`config.mk`:
```
export PLATFORM = ihp-sg13g2
export DESIGN_NAME = slice_swap_skid
export DESIGN_NICKNAME = d
export VERILOG_FILES = /design/src/rtl/slice_swap_pkg.sv /design/src/rtl/slice_swap_lane_rev.sv /design/src/rtl/slice_swap_skid.sv
export SDC_FILE = /design/constraint.sdc
export NUM_CORES = 1
export LEC_CHECK = 0
export ABC_AREA = 1
export ABC_CLOCK_PERIOD_IN_PS = 2900
export BUFFER_PORTS_ARGS = -buffer_cell sg13g2_buf_2
export CAP_MARGIN = 20
export CORE_MARGIN = 24
export CORE_UTILIZATION = 50
export CTS_BUF_LIST = sg13g2_buf_8
export CTS_CLUSTER_SIZE = 7
export DETAILED_ROUTE_END_ITERATION = 8
export PLACE_DENSITY = 0.87
export SETUP_SLACK_MARGIN = 0.1
export SLEW_MARGIN = 0
export SYNTH_ARGS = -nofsm -noshare
export SYNTH_HDL_FRONTEND = slang
export SYNTH_SLANG_ARGS = --single-unit
export TNS_END_PERCENT = 1
```
`constraint.sdc`:
```
create_clock -name CLK -period 2.9 [get_ports CLK]
set_clock_uncertainty 0.1 [all_clocks]
set_input_delay 0.145 -clock CLK [delete_from_list [all_inputs] [get_ports CLK]]
set_output_delay 0.145 -clock CLK [all_outputs]
set_load 0.005 [all_outputs]
```
`src/rtl/slice_swap_pkg.sv`:
```
// Shared types and helpers for the byte-swapping skid stage feeding the width16 sink.
// The optional parity feature is enabled by defining SLICE_SWAP_PARITY_EN.
package slice_swap_pkg;

    typedef enum logic [1:0] {
        EMPTY = 2'd0,
        ONE   = 2'd1,
        FULL  = 2'd2
    } state_t;

    localparam int LANE_DEFAULT  = 8;
    localparam int WIDTH_DEFAULT = 16;
    localparam int LANES_DEFAULT = WIDTH_DEFAULT / LANE_DEFAULT;

    // Reference lane reversal for the default 16-bit word; the RTL uses the parameterised sub-module.
    function automatic logic [WIDTH_DEFAULT-1:0] lane_rev(
        input logic [WIDTH_DEFAULT-1:0] data,
        input logic                     swap
    );
        logic [WIDTH_DEFAULT-1:0] result;
        result = data;
        if (swap) begin
            for (int i = 0; i < LANES_DEFAULT; i++) begin
                result[i*LANE_DEFAULT +: LANE_DEFAULT] =
                    data[(LANES_DEFAULT-1-i)*LANE_DEFAULT +: LANE_DEFAULT];
            end
        end
        return result;
    endfunction

endpackage

```
`src/rtl/slice_swap_lane_rev.sv`:
```
// Combinational lane reversal: lane i of the result is lane (N-1-i) of the input when swap is set.
// Used on the capture path of slice_swap_skid (optional parity via SLICE_SWAP_PARITY_EN lives in the top).
module slice_swap_lane_rev #(
    parameter int WIDTH = 16,
    parameter int LANE  = 8
) (
    input  logic [WIDTH-1:0] data,
    input  logic             swap,
    output logic [WIDTH-1:0] result
);

    localparam int N = WIDTH / LANE;

    logic [WIDTH-1:0] reversed;

    for (genvar i = 0; i < N; i++) begin : g_lane
        assign reversed[i*LANE +: LANE] = data[(N-1-i)*LANE +: LANE];
    end

    assign result = swap ? reversed : data;

endmodule

```
`src/rtl/slice_swap_skid.sv`:
```
// Ready/valid register slice with per-word lane reversal, 2-entry skid storage and delivery counter.
// Define SLICE_SWAP_PARITY_EN to add per-lane parity stored alongside each captured word.
module slice_swap_skid
    import slice_swap_pkg::*;
#(
    parameter int WIDTH = 16,
    parameter int LANE  = LANE_DEFAULT
) (
    input  logic                    CLK,
    input  logic                    ASYNCRESETn,
    input  logic [WIDTH-1:0]        in_data,
    input  logic                    in_valid,
    output logic                    in_ready,
    input  logic                    swap_en,
    output logic [WIDTH-1:0]        out_data,
    output logic                    out_valid,
    input  logic                    out_ready,
    output logic [15:0]             word_count
`ifdef SLICE_SWAP_PARITY_EN
    ,
    output logic [WIDTH/LANE-1:0]   out_parity
`endif
);

    localparam int N = WIDTH / LANE;

    state_t           state;
    state_t           next_state;
    logic [WIDTH-1:0] cap_data;
    logic [WIDTH-1:0] head_q;
    logic [WIDTH-1:0] skid_q;
    logic             in_ready_q;
    logic             out_valid_q;
    logic [15:0]      count_q;
    logic             accept;
    logic             deliver;
    logic             load_head_in;
    logic             load_head_skid;
    logic             load_skid;

    slice_swap_lane_rev #(
        .WIDTH (WIDTH),
        .LANE  (LANE)
    ) u_lane_rev (
        .data   (in_data),
        .swap   (swap_en),
        .result (cap_data)
    );

    assign accept  = in_valid & in_ready_q;
    assign deliver = out_valid_q & out_ready;

    // Next-state and storage steering; accept cannot occur in FULL because in_ready is low there.
    always_comb begin
        next_state     = state;
        load_head_in   = 1'b0;
        load_head_skid = 1'b0;
        load_skid      = 1'b0;
        case (state)
            EMPTY: begin
                if (accept) begin
                    next_state   = ONE;
                    load_head_in = 1'b1;
                end
            end
            ONE: begin
                if (accept && !deliver) begin
                    next_state = FULL;
                    load_skid  = 1'b1;
                end else if (deliver && !accept) begin
                    next_state = EMPTY;
                end else if (accept && deliver) begin
                    load_head_in = 1'b1;
                end
            end
            FULL: begin
                if (deliver) begin
                    next_state     = ONE;
                    load_head_skid = 1'b1;
                end
            end
            default: next_state = EMPTY;
        endcase
    end

    // Handshake flags are registered from next_state so neither depends combinationally on out_ready.
    always_ff @(posedge CLK or negedge ASYNCRESETn) begin
        if (!ASYNCRESETn) begin
            state       <= EMPTY;
            in_ready_q  <= 1'b0;
            out_valid_q <= 1'b0;
        end else begin
            state       <= next_state;
            in_ready_q  <= (next_state != FULL);
            out_valid_q <= (next_state != EMPTY);
        end
    end

    always_ff @(posedge CLK or negedge ASYNCRESETn) begin
        if (!ASYNCRESETn) begin
            head_q <= '0;
            skid_q <= '0;
        end else begin
            if (load_head_in) begin
                head_q <= cap_data;
            end else if (load_head_skid) begin
                head_q <= skid_q;
            end
            if (load_skid) begin
                skid_q <= cap_data;
            end
        end
    end

    always_ff @(posedge CLK or negedge ASYNCRESETn) begin
        if (!ASYNCRESETn) begin
            count_q <= 16'h0000;
        end else if (deliver) begin
            count_q <= count_q + 16'h0001;
        end
    end

`ifdef SLICE_SWAP_PARITY_EN
    // Parity is taken after the swap so it always matches the lanes as presented on out_data.
    logic [N-1:0] cap_parity;
    logic [N-1:0] head_par_q;
    logic [N-1:0] skid_par_q;

    for (genvar i = 0; i < N; i++) begin : g_parity
        assign cap_parity[i] = ^cap_data[i*LANE +: LANE];
    end

    always_ff @(posedge CLK or negedge ASYNCRESETn) begin
        if (!ASYNCRESETn) begin
            head_par_q <= '0;
            skid_par_q <= '0;
        end else begin
            if (load_head_in) begin
                head_par_q <= cap_parity;
            end else if (load_head_skid) begin
                head_par_q <= skid_par_q;
            end
            if (load_skid) begin
                skid_par_q <= cap_parity;
            end
        end
    end

    assign out_parity = head_par_q;
`endif

    assign in_ready   = in_ready_q;
    assign out_valid  = out_valid_q;
    assign out_data   = head_q;
    assign word_count = count_q;

endmodule
```
==> flow_summary_export.csv, run 1 <==
group,metric,value,unit
outcome,status,"completed",
setup_path,critPathRequiredTime,2.85,ns
clocking,tritoncts,"built",
floorplan,die_area,19400,µm²
clocking,cts_setup_buffers,0,
floorplan,core_area,7929,µm²
floorplan,std_cell_rows,23,
synth,synthesis.nets,248,
sta,min_period,1.718,ns
synth,synth-main-ff-cell,"dfrbpq_1",
global_routing,grt_max_degree,9,
global_routing,track_usage,0.05457,
floorplan,initial_utilization,0.5256,
synth,syn_avg_cell_area,18.36,µm²
place,place_congestion,0.5306,
setup_path,endpoint_kind,"flip-flop",
synth,syn-instance-count,227,
global_routing,grt_antenna_before_repair,0,
finish,nets,325,
synth,yosysWarnings,1,
setup_path,critPathArrivalTime,1.67,ns
sta,setup_tns,0,ns
place,io_buffers,54,
sta,maxSlewHeadroom,0.7956,
setup_path,worst-path-buf-inv,0,
sta,slew_viol_final,0,
synth,syn_area,4168,µm²
clocking,clk_pin_slew_worst_paths,0.03,ns
synth,ys_ff_latch,52,
job,cap_violations,0,
detailed_routing,route.metal3.wl,3410,µm
setup_path,slowest_delay,0.25,ns
detailed_routing,wl_metal4,70,µm
detailed_routing,first_pass_iters,4,
clocking,numCtsBuffers,9,
setup_path,endpoint,"word_count[15]$_DFFE_PN0P_",
clocking,cts_sinks,52,
setup_path,crit_slowest_cell,"nand4_1",
sta,report.final.hold_viol_count,0,
sta,fanout_violations,0,
power_and_ir_drop,p_leak,212.3,nW
finish,antenna_cells,0,
sta,setup_viol,0,
setup_path,r2r-end,"word_count[15]$_DFFE_PN0P_",
detailed_routing,ant_nets,0,
power_and_ir_drop,powerDensity,465.4,nW/µm²
place,dp_slack,1.185,ns
synth,synth.distinct_cells,19,
setup_path,reg2reg_depth,8,
clocking,cts_max_path_buffers,2,
detailed_routing,routedWlPerCell,24.51,µm
place,place_hpwl,5928,µm
detailed_routing,routed_via_density,5.559,
floorplan,nWellTaps,0,
global_routing,grt_first_pass_wirelength,11690,µm
global_routing,grt_pass1_vias,1806,
clocking,cts_root_buf,"buf_8",
detailed_routing,vias,1701,
sta,rsz0062_at_grt,"false",
setup_path,r2r_slack,1.18,ns
setup_path,crit_family,"simple AND/OR/NAND/NOR gates",
synth,seq_area_frac_synth,0.6113,
finish,stdcell_area,4979,µm²
finish,drive_gt1_frac,0.2190,
global_routing,grt.overflow.total,0,
clocking,cts.repair.resized,0,
floorplan,die_x,139.3,µm
sta,timing.hold.ws,0.07189,ns
sta,tightest_slew,0.5125,ns
setup_path,crit_fanout,5,
sta,fmax,582.1,MHz
clocking,clk_latency,0.17,ns
detailed_routing,drc_errors,0,
floorplan,die_y,139.3,µm
sta,setup_slack,1.182,ns
finish,syn2layout_area_growth,19.46,%
power_and_ir_drop,irDropWorstVdd,0.002109,V
worst_hold_path,hold_class,"in2async",
sta,min_period_over_period,0.5924,
setup_path,worst_r2r_startpoint,"word_count[2]$_DFFE_PN0P_",
detailed_routing,wl,7501,µm
detailed_routing,drt-initial-drc-count,109,
clocking,cts_hold_buf,0,
setup_path,crit_type,"reg2reg",
floorplan,pin_count,55,
setup_path,worstPathCellList,"nand2_1 -> nor2b_1 -> nand3_1 -> nor3_2 -> nand4_1 -> nor3_2 -> nand3_1 -> xnor2_1",
setup_path,start_kind,"flip-flop",
place,post_dp_cell_area,4745,µm²
detailed_routing,wl_metal2,4020,µm
setup_path,startpoint,"word_count[2]$_DFFE_PN0P_",
finish,fin_util,0.6279,
clocking,htree_levels,3,
setup_path,cp_num_cells,8,
-- report_power, final --
part	internal [mW]	switching, mW
Sequential	1.35	0.0981
Clock	0.232	0.172
Combinational	0.239	0.223
Total	1.82	0.493
-- per-layer routing --
metal / up-vias / track usage / share of wire
Metal1: 942 / - / -
Metal2: 746 / 0.1342 / 0.54
Metal3: 13 / 0.08905 / 0.45
Metal4: 0 / 0 / 0.0093
Metal5: - / 0 / 0
-- registers in the layout, indices dropped and copies added (netlist names) --
name,cells
state,2
out_valid,1
word_count,16
in_ready,1
skid_q,16
out_data,16
-- cell families (layout without fill, tap and decap cells) --
kind of cell / after synthesis / after routing / synth area share
flip-flops: 52 / 52 / 0.6113
buffers and inverters: 47 / 126 / 0.06488
AND/OR/NAND/NOR: 47 / 47 / 0.09405
AO/OA/AOI/OAI: 56 / 56 / 0.1287
XOR/XNOR: 9 / 9 / 0.03135
multiplexers: 16 / 16 / 0.06967
-- worst min-delay path by stage --
stage | slack, ns | to | start | cells after the start
5_1_grt | 0.07 | skid_q[6]$_DFFE_PN0P_ | ASYNCRESETn | 1
2_1_floorplan | 0.14 | in_ready$_DFF_PN0_ | ASYNCRESETn | 0
3_5_place_dp | 0.18 | word_count[15]$_DFFE_PN0P_ | word_count[15]$_DFFE_PN0P_ | 1
6_report | 0.07 | skid_q[6]$_DFFE_PN0P_ | ASYNCRESETn | 1
4_1_cts | 0.07 | skid_q[6]$_DFFE_PN0P_ | ASYNCRESETn | 1
3_3_place_gp | 0.17 | word_count[15]$_DFFE_PN0P_ | word_count[15]$_DFFE_PN0P_ | 1
-- synth_stat cells (3+ instances only) --
library cell,n,area [µm²]
dfrbpq_1,52,2547
inv_1,39,212.3
o21ai_1,26,235.9
a22oi_1,16,173.6
mux2_1,16,290.3
nand2_1,15,108.9
nor2_1,15,108.9
a21oi_1,14,127.0
buf_1,8,58.06
nand3_1,6,54.43
xnor2_1,5,72.58
xor2_1,4,58.06
nor2b_1,3,27.22
-- cells in the final DEF (no fill, tap or decap), drive strengths merged --
cell,netlist,final
xnor2,5,5
buf,8,83
mux2,16,16
a21oi,14,14
nor2b,3,3
dfrbpq,52,52
nor3,3,3
nand2,16,16
inv,39,43
nand4,1,1
o21ai,26,26
and2,2,2
nand3,6,6
xor2,4,4
nor2,16,16
a22oi,16,16
-- stage by stage --
stage	total power [mW]	std cells
after floorplan	1.698	227
after global placement	1.914	293
after detailed placement	1.934	293
after CTS	2.342	306
after global routing	2.443	306
final	2.317	306
-- layout make-up --
class	instances	area, µm²
clock buffers	9	212.3
inverters	39	212.3
repair buffers	74	635.0
fillers	413	2950
flip-flops and latches	52	2547
multi-input cells	128	1350
clock inverters	4	21.77
(Power assumes the default switching activity.)
==> inputs of run 2 (changes only) <==
Settings changed: ABC_CLOCK_PERIOD_IN_PS 2900 to 1600.
Clock period 2.9 ns to 1.6 ns, I/O delays scaled along.
==> run 2 against run 1 <==
Net effect: die area unchanged; worst hold slack worse by 0.0090 ns; total power up 83%; clock-buffer cell count unchanged; register-to-register slack worse by 0.96 ns; critical path depth unchanged; non-clock buffer count up 14; first-iteration DRC count down 26%; via count up 8.6%; setup slack worse by 0.96 ns; utilization up 1.5 points; critical path type unchanged.
==> flow_summary_export.csv, run 2 (synthesized netlist as in run 1, its figures left out) <==
group,metric,value,unit
place,dp_cells,297,
global_routing,grt_first_pass_wirelength,12330,µm
detailed_routing,ant_nets,0,
floorplan,pin_count,55,
setup_path,worstPathCellList,"nand2_2 -> nor2_2 -> nand3_1 -> nor3_2 -> nand4_1 -> nor3_2 -> nand3_1 -> xnor2_1",
clocking,cts_sinks,52,
setup_path,slowest_delay,0.19,ns
detailed_routing,routed_via_density,5.772,
place,place_congestion,0.5295,
clocking,cts_root_buf,"buf_8",
clocking,numCtsBuffers,9,
power_and_ir_drop,irDropWorstVdd,0.007510,V
setup_path,crit_family,"simple AND/OR/NAND/NOR gates",
place,place_hpwl,6197,µm
finish,drive_gt1_frac,0.2156,
setup_path,start_kind,"flip-flop",
setup_path,crit_slowest_cell,"dfrbpq_1",
outcome,status,"completed",
job,cap_violations,0,
sta,min_period,1.373,ns
detailed_routing,routedWlPerCell,25.05,µm
sta,min_period_over_period,0.8584,
global_routing,grt.overflow.total,0,
power_and_ir_drop,powerDensity,832.5,nW/µm²
floorplan,die_y,139.3,µm
floorplan,core_area,7929,µm²
sta,tightest_slew,0.2428,ns
sta,report.final.hold_viol_count,0,
detailed_routing,drt-initial-drc-count,81,
clocking,tritoncts,"built",
global_routing,grt_pass1_vias,1864,
floorplan,die_x,139.3,µm
setup_path,worst-path-buf-inv,0,
power_and_ir_drop,p_leak,206.0,nW
clocking,htree_levels,3,
setup_path,crit_fanout,4,
clocking,cts_max_path_buffers,2,
worst_hold_path,hold_class,"in2reg",
finish,antenna_cells,0,
finish,final_common_cell,"buf_2",
detailed_routing,wl,8017,µm
place,io_buffers,54,
clocking,clk_pin_slew_worst_paths,0.03,ns
detailed_routing,drc_errors,0,
global_routing,grt_max_degree,9,
sta,rsz0062_at_grt,"false",
floorplan,std_cell_rows,23,
setup_path,crit_type,"reg2reg",
finish,mostFrequentLayoutCells,"54 x buf_2, 51 x dfrbpq_1, 43 x inv_1",
finish,nFillCells,408,
setup_path,critPathRequiredTime,1.56,ns
finish,syn2layout_area_growth,22.25,%
global_routing,grt_antenna_before_repair,0,
setup_path,critPathArrivalTime,1.33,ns
sta,setup_tns,0,ns
sta,setup_viol,0,
setup_path,endpoint_kind,"flip-flop",
finish,finalNonFillerCells,320,
detailed_routing,vias,1847,
sta,fanout_violations,0,
floorplan,nWellTaps,0,
global_routing,track_usage,0.05808,
floorplan,initial_utilization,0.5256,
clocking,clk_latency,0.17,ns
finish,nets,339,
sta,maxSlewHeadroom,0.9032,
floorplan,die_area,19400,µm²
sta,slew_viol_final,0,
detailed_routing,first_pass_iters,4,
sta,fmax,728.1,MHz
## run 2: cell types whose count changed in the layout (fill, tap and decap cells not counted), sizes merged
cell	before	now
buf	83	96
dlygate4sd3	0	1
## run 2: timing repair
action	4_1_cts	5_1_grt
resized for setup	0	2
hold buffers	1	0
setup buffers	5	4
pin swaps	4	7
endpoints found under the hold margin	3	0
endpoints found under the setup margin	3	5
## run 2: final timing paths
path,startpoint,end,slack (ns),cells after the start
max,out_valid$_DFF_PN0_,word_count[15]$_DFFE_PN0P_,0.23,8
min,in_valid,state[0]$_DFF_PN0_,0.06,4
max reg2reg,out_valid$_DFF_PN0_,word_count[15]$_DFFE_PN0P_,0.23,8
min reg2reg,word_count[15]$_DFFE_PN0P_,word_count[15]$_DFFE_PN0P_,0.19,1
max in group asynchronous,ASYNCRESETn,word_count[2]$_DFFE_PN0P_,0.50,4
min in group asynchronous,ASYNCRESETn,skid_q[6]$_DFFE_PN0P_,0.36,2
## run 2: tightest hold or removal path, stage by stage
cell and delay, ns:
buf_2 0.05, nand2_1 0.06, nand3_1 0.07, nand2_1 0.05
## run 2: per-stage QoR
step | util | power, mW | setup WS, ns | hold slack [ns] | area (µm²)
after floorplan | - | 3.078 | 0.1013 | 0.07701 | 4168
after global placement | 0.6021 | 3.470 | 0.1104 | 0.1739 | 4774
after detailed placement | 0.6021 | 3.519 | 0.01905 | 0.1771 | 4774
after CTS | 0.6382 | 4.264 | 0.1141 | 0.03028 | 5060
after global routing | 0.6426 | 4.474 | 0.1056 | 0.1234 | 5095
final | 0.6426 | 4.241 | 0.2266 | 0.06293 | 5095
## run 2: power breakdown
part	total (mW)	internal, mW	switching [mW]
Sequential	2.64	2.45	0.186
Clock	0.729	0.421	0.308
Combinational	0.872	0.448	0.424
Total	4.24	3.32	0.917
## run 2: final cells by class
cell class                 instances  area [µm²]  area share
clock buffer                       9       212.3     0.04167
clock inverter                     4       21.77    0.004274
inverter                          39       212.3     0.04167
multi-input combinational        128        1354      0.2657
sequential                        52        2549      0.5004
timing repair buffer              88       745.7      0.1464
## run 2: per-layer routing
layer   routed length, µm  vias up  track usage
Metal5                  0        -            0
Metal4                271        0    0.0009470
Metal3               3501       48      0.08959
Metal2               4244      818       0.1487
Metal1                  -      981            -
==> inputs of run 3 (changes only) <==
Settings changed: ABC_AREA 1 to default.
==> run 3 against run 2 <==
Net effect: clock power hardly changed; critical path depth fell by 3; synthesized cell count decreased by 14%; register-to-register slack improved by 0.07 ns; die area is 0.65% higher; routed wire length is 4.8% lower; sequential share of layout area up 0.72 points; critical path type unchanged; setup slack improved by 0.067 ns; via count down 12%; largest power group unchanged; critical endpoint is now word_count[10]$_DFFE_PN0P_; clock-buffer cell count is the same.
==> flow_summary_export.csv, run 3 <==
group,metric,value,unit
outcome,status,"completed",
detailed_routing,routed_via_density,5.945,
global_routing,grt_max_degree,9,
floorplan,die_x,139.8,µm
sta,min_period,1.307,ns
clocking,cts_sinks,52,
finish,drive_gt1_frac,0.2518,
sta,slew_viol_final,0,
finish,mostFrequentLayoutCells,"56 x buf_2, 52 x dfrbpq_1, 33 x mux2_1",
place,place_congestion,0.4901,
global_routing,grt_pass1_vias,1782,
detailed_routing,drc_errors,0,
place,place_hpwl,6105,µm
global_routing,grt_first_pass_wirelength,11940,µm
floorplan,std_cell_rows,23,
sta,setup_viol,0,
setup_path,endpoint_kind,"flip-flop",
detailed_routing,ant_nets,0,
clocking,cts_root_buf,"buf_8",
job,cap_violations,0,
finish,stdcell_area,5019,µm²
global_routing,grt.overflow.total,0,
detailed_routing,top_layer,"Metal4",
clocking,tritoncts,"built",
clocking,clk_pin_slew_worst_paths,0.03,ns
clocking,cts_setup_buffers,0,
synth,synth-main-ff-cell,"dfrbpq_1",
floorplan,die_area,19530,µm²
setup_path,crit_type,"reg2reg",
place,post_dp_cell_area,4785,µm²
detailed_routing,drt-initial-drc-count,148,
synth,synth.most_common_cell,"dfrbpq_1",
power_and_ir_drop,p_leak,216.2,nW
sta,setup_tns,0,ns
sta,rsz0062_at_grt,"false",
power_and_ir_drop,power.net_switching,0.9059,mW
synth,synth_top_area_share,0.6053,
finish,antenna_cells,0,
detailed_routing,first_pass_iters,4,
synth,seq_area_frac_synth,0.6053,
clocking,cts_hold_buf,0,
synth,syn_avg_cell_area,21.59,µm²
sta,report.final.hold_viol_count,0,
power_and_ir_drop,sequentialPowerShare,0.625,
place,dp_slack,0.2793,ns
detailed_routing,route.metal3.wl,2901,µm
floorplan,initial_utilization,0.5281,
synth,synthesis.nets,216,
detailed_routing,routedWlPerCell,27.86,µm
sta,fanout_violations,0,
synth,yosysTopAreaCell,"dfrbpq_1",
sta,min_period_over_period,0.8168,
clocking,numCtsBuffers,9,
place,io_buffers,54,
synth,synth_comb_area_leader,"multiplexers",
power_and_ir_drop,swShare,0.2127,
synth,synthSimpleGateAreaFrac,0.07329,
global_routing,track_usage,0.05606,
setup_path,start_kind,"flip-flop",
synth,synth_compound_area_frac,0.08866,
synth,synth.area.top_cells,"dfrbpq_1 61%, mux2_1 14%, xnor2_1 4.8%, a22oi_1 4.1%, o21ai_1 3.9%",
clocking,cts.repair.resized,0,
power_and_ir_drop,powerDensity,848.7,nW/µm²
detailed_routing,wl_metal2,4722,µm
worst_hold_path,hold_class,"in2async",
sta,maxSlewHeadroom,0.8972,
sta,tightest_slew,0.2578,ns
floorplan,die_y,139.8,µm
detailed_routing,wl_metal4,10,µm
clocking,clk_latency,0.17,ns
clocking,cts_max_path_buffers,2,
synth,synth_mux_area_frac,0.1423,
finish,final_common_cell,"buf_2",
synth,syn_area,4209,µm²
synth,synthXorXnorAreaFrac,0.05518,
power_and_ir_drop,power_frac_clock,0.170,
power_and_ir_drop,p_int,3.353,mW
detailed_routing,wl,7634,µm
synth,synth_commonest_cells,"52 x dfrbpq_1, 33 x mux2_1, 18 x o21ai_1",
clocking,htree_levels,3,
detailed_routing,vias,1629,
synth,synth.distinct_cells,25,
synth,syn-instance-count,195,
power_and_ir_drop,power_frac_comb,0.205,
synth,yosysWarnings,1,
sta,setup_slack,0.2931,ns
power_and_ir_drop,p_total,4.259,mW
global_routing,grt_antenna_before_repair,0,
setup_path,crit_fanout,8,
floorplan,core_area,7971,µm²
synth,ys_ff_latch,52,
floorplan,pin_count,55,
floorplan,nWellTaps,0,
sta,fmax,765.2,MHz
finish,syn2layout_area_growth,19.22,%
finish,nets,293,
setup_path,critPathArrivalTime,1.26,ns
power_and_ir_drop,irDropWorstVdd,0.006710,V
setup_path,critPathRequiredTime,1.55,ns
setup_path,reg2reg_depth,5,
finish,nFillCells,394,
==> run 3: cell count changes after synthesis, moves of 4 or more <==
| cell | delta |
|---|---|
| a21oi_1 | -13 |
| buf_1 | -4 |
| inv_1 | -22 |
| mux2_1 | +17 |
| nand2_1 | -5 |
| nand4_1 | +4 |
| nor2_1 | -12 |
| o21ai_1 | -8 |
| xnor2_1 | +9 |
==> run 3: path summary, 6_finish.rpt <==
| path | endpoint | slack, ns | from |
|---|---|---|---|
| max in group asynchronous | skid_q[9]$_DFFE_PN0P_ | 0.87 | ASYNCRESETn |
| worst min-delay path | skid_q[15]$_DFFE_PN0P_ | 0.06 | ASYNCRESETn |
| worst max register to register | word_count[10]$_DFFE_PN0P_ | 0.29 | word_count[0]$_DFFE_PN0P_ |
| worst min register to register | word_count[15]$_DFFE_PN0P_ | 0.18 | word_count[15]$_DFFE_PN0P_ |
| min in group CLK | word_count[2]$_DFFE_PN0P_ | 0.08 | out_ready |
| worst max-delay path | word_count[10]$_DFFE_PN0P_ | 0.29 | word_count[0]$_DFFE_PN0P_ |
==> run 3: power by group through the flow <==
| stage | Combinational [mW] | Clock (mW) | Sequential (mW) |
|---|---|---|---|
| after detailed placement | 0.885 | 0 | 2.68 |
| after global placement | 0.860 | 0 | 2.66 |
| final | 0.873 | 0.726 | 2.66 |
| after global routing | 0.980 | 0.786 | 2.71 |
| after floorplan | 0.500 | 0 | 2.64 |
| after CTS | 0.894 | 0.736 | 2.66 |
==> run 3: logic make-up after synthesis <==
group,count (synthesis)
AOI/OAI and AO/OA,37
xor gates and xnor gates,16
buffers and inverters,24
DFF,52
muxes,33
and+or+nand+nor,33
==> run 3: routing by layer <==
metal | vias up | track usage
Metal1 | 884 | -
Metal2 | 737 | 0.1584
Metal3 | 8 | 0.07592
Metal4 | 0 | 0
Metal5 | - | 0
==> run 3: final cells by class <==
class	count	area [µm²]	share of cell area
clock buffer	9	212.3	0.04230
clock inverter	4	21.77	0.004338
inverter	17	92.53	0.01844
multi-input combinational	119	1513	0.3015
sequential	52	2547	0.5076
timing repair buffer	73	631.4	0.1258
==> run 3: per-stage QoR <==
stage	cells	hold WS (ns)	utilization
floorplan	195	0.07701	-
global placement	261	0.1681	0.6003
detailed placement	261	0.1746	0.6003
CTS	274	0.05343	0.6296
global route	274	0.05064	0.6296
finish	274	0.06172	0.6296
==> run 3: critical path: stages (launching register included) <==
cell      delay, ns
dfrbpq_1       0.23
nand4_1        0.25
nor3_2         0.16
buf_1          0.18
nand4_1        0.16
xnor2_1        0.11
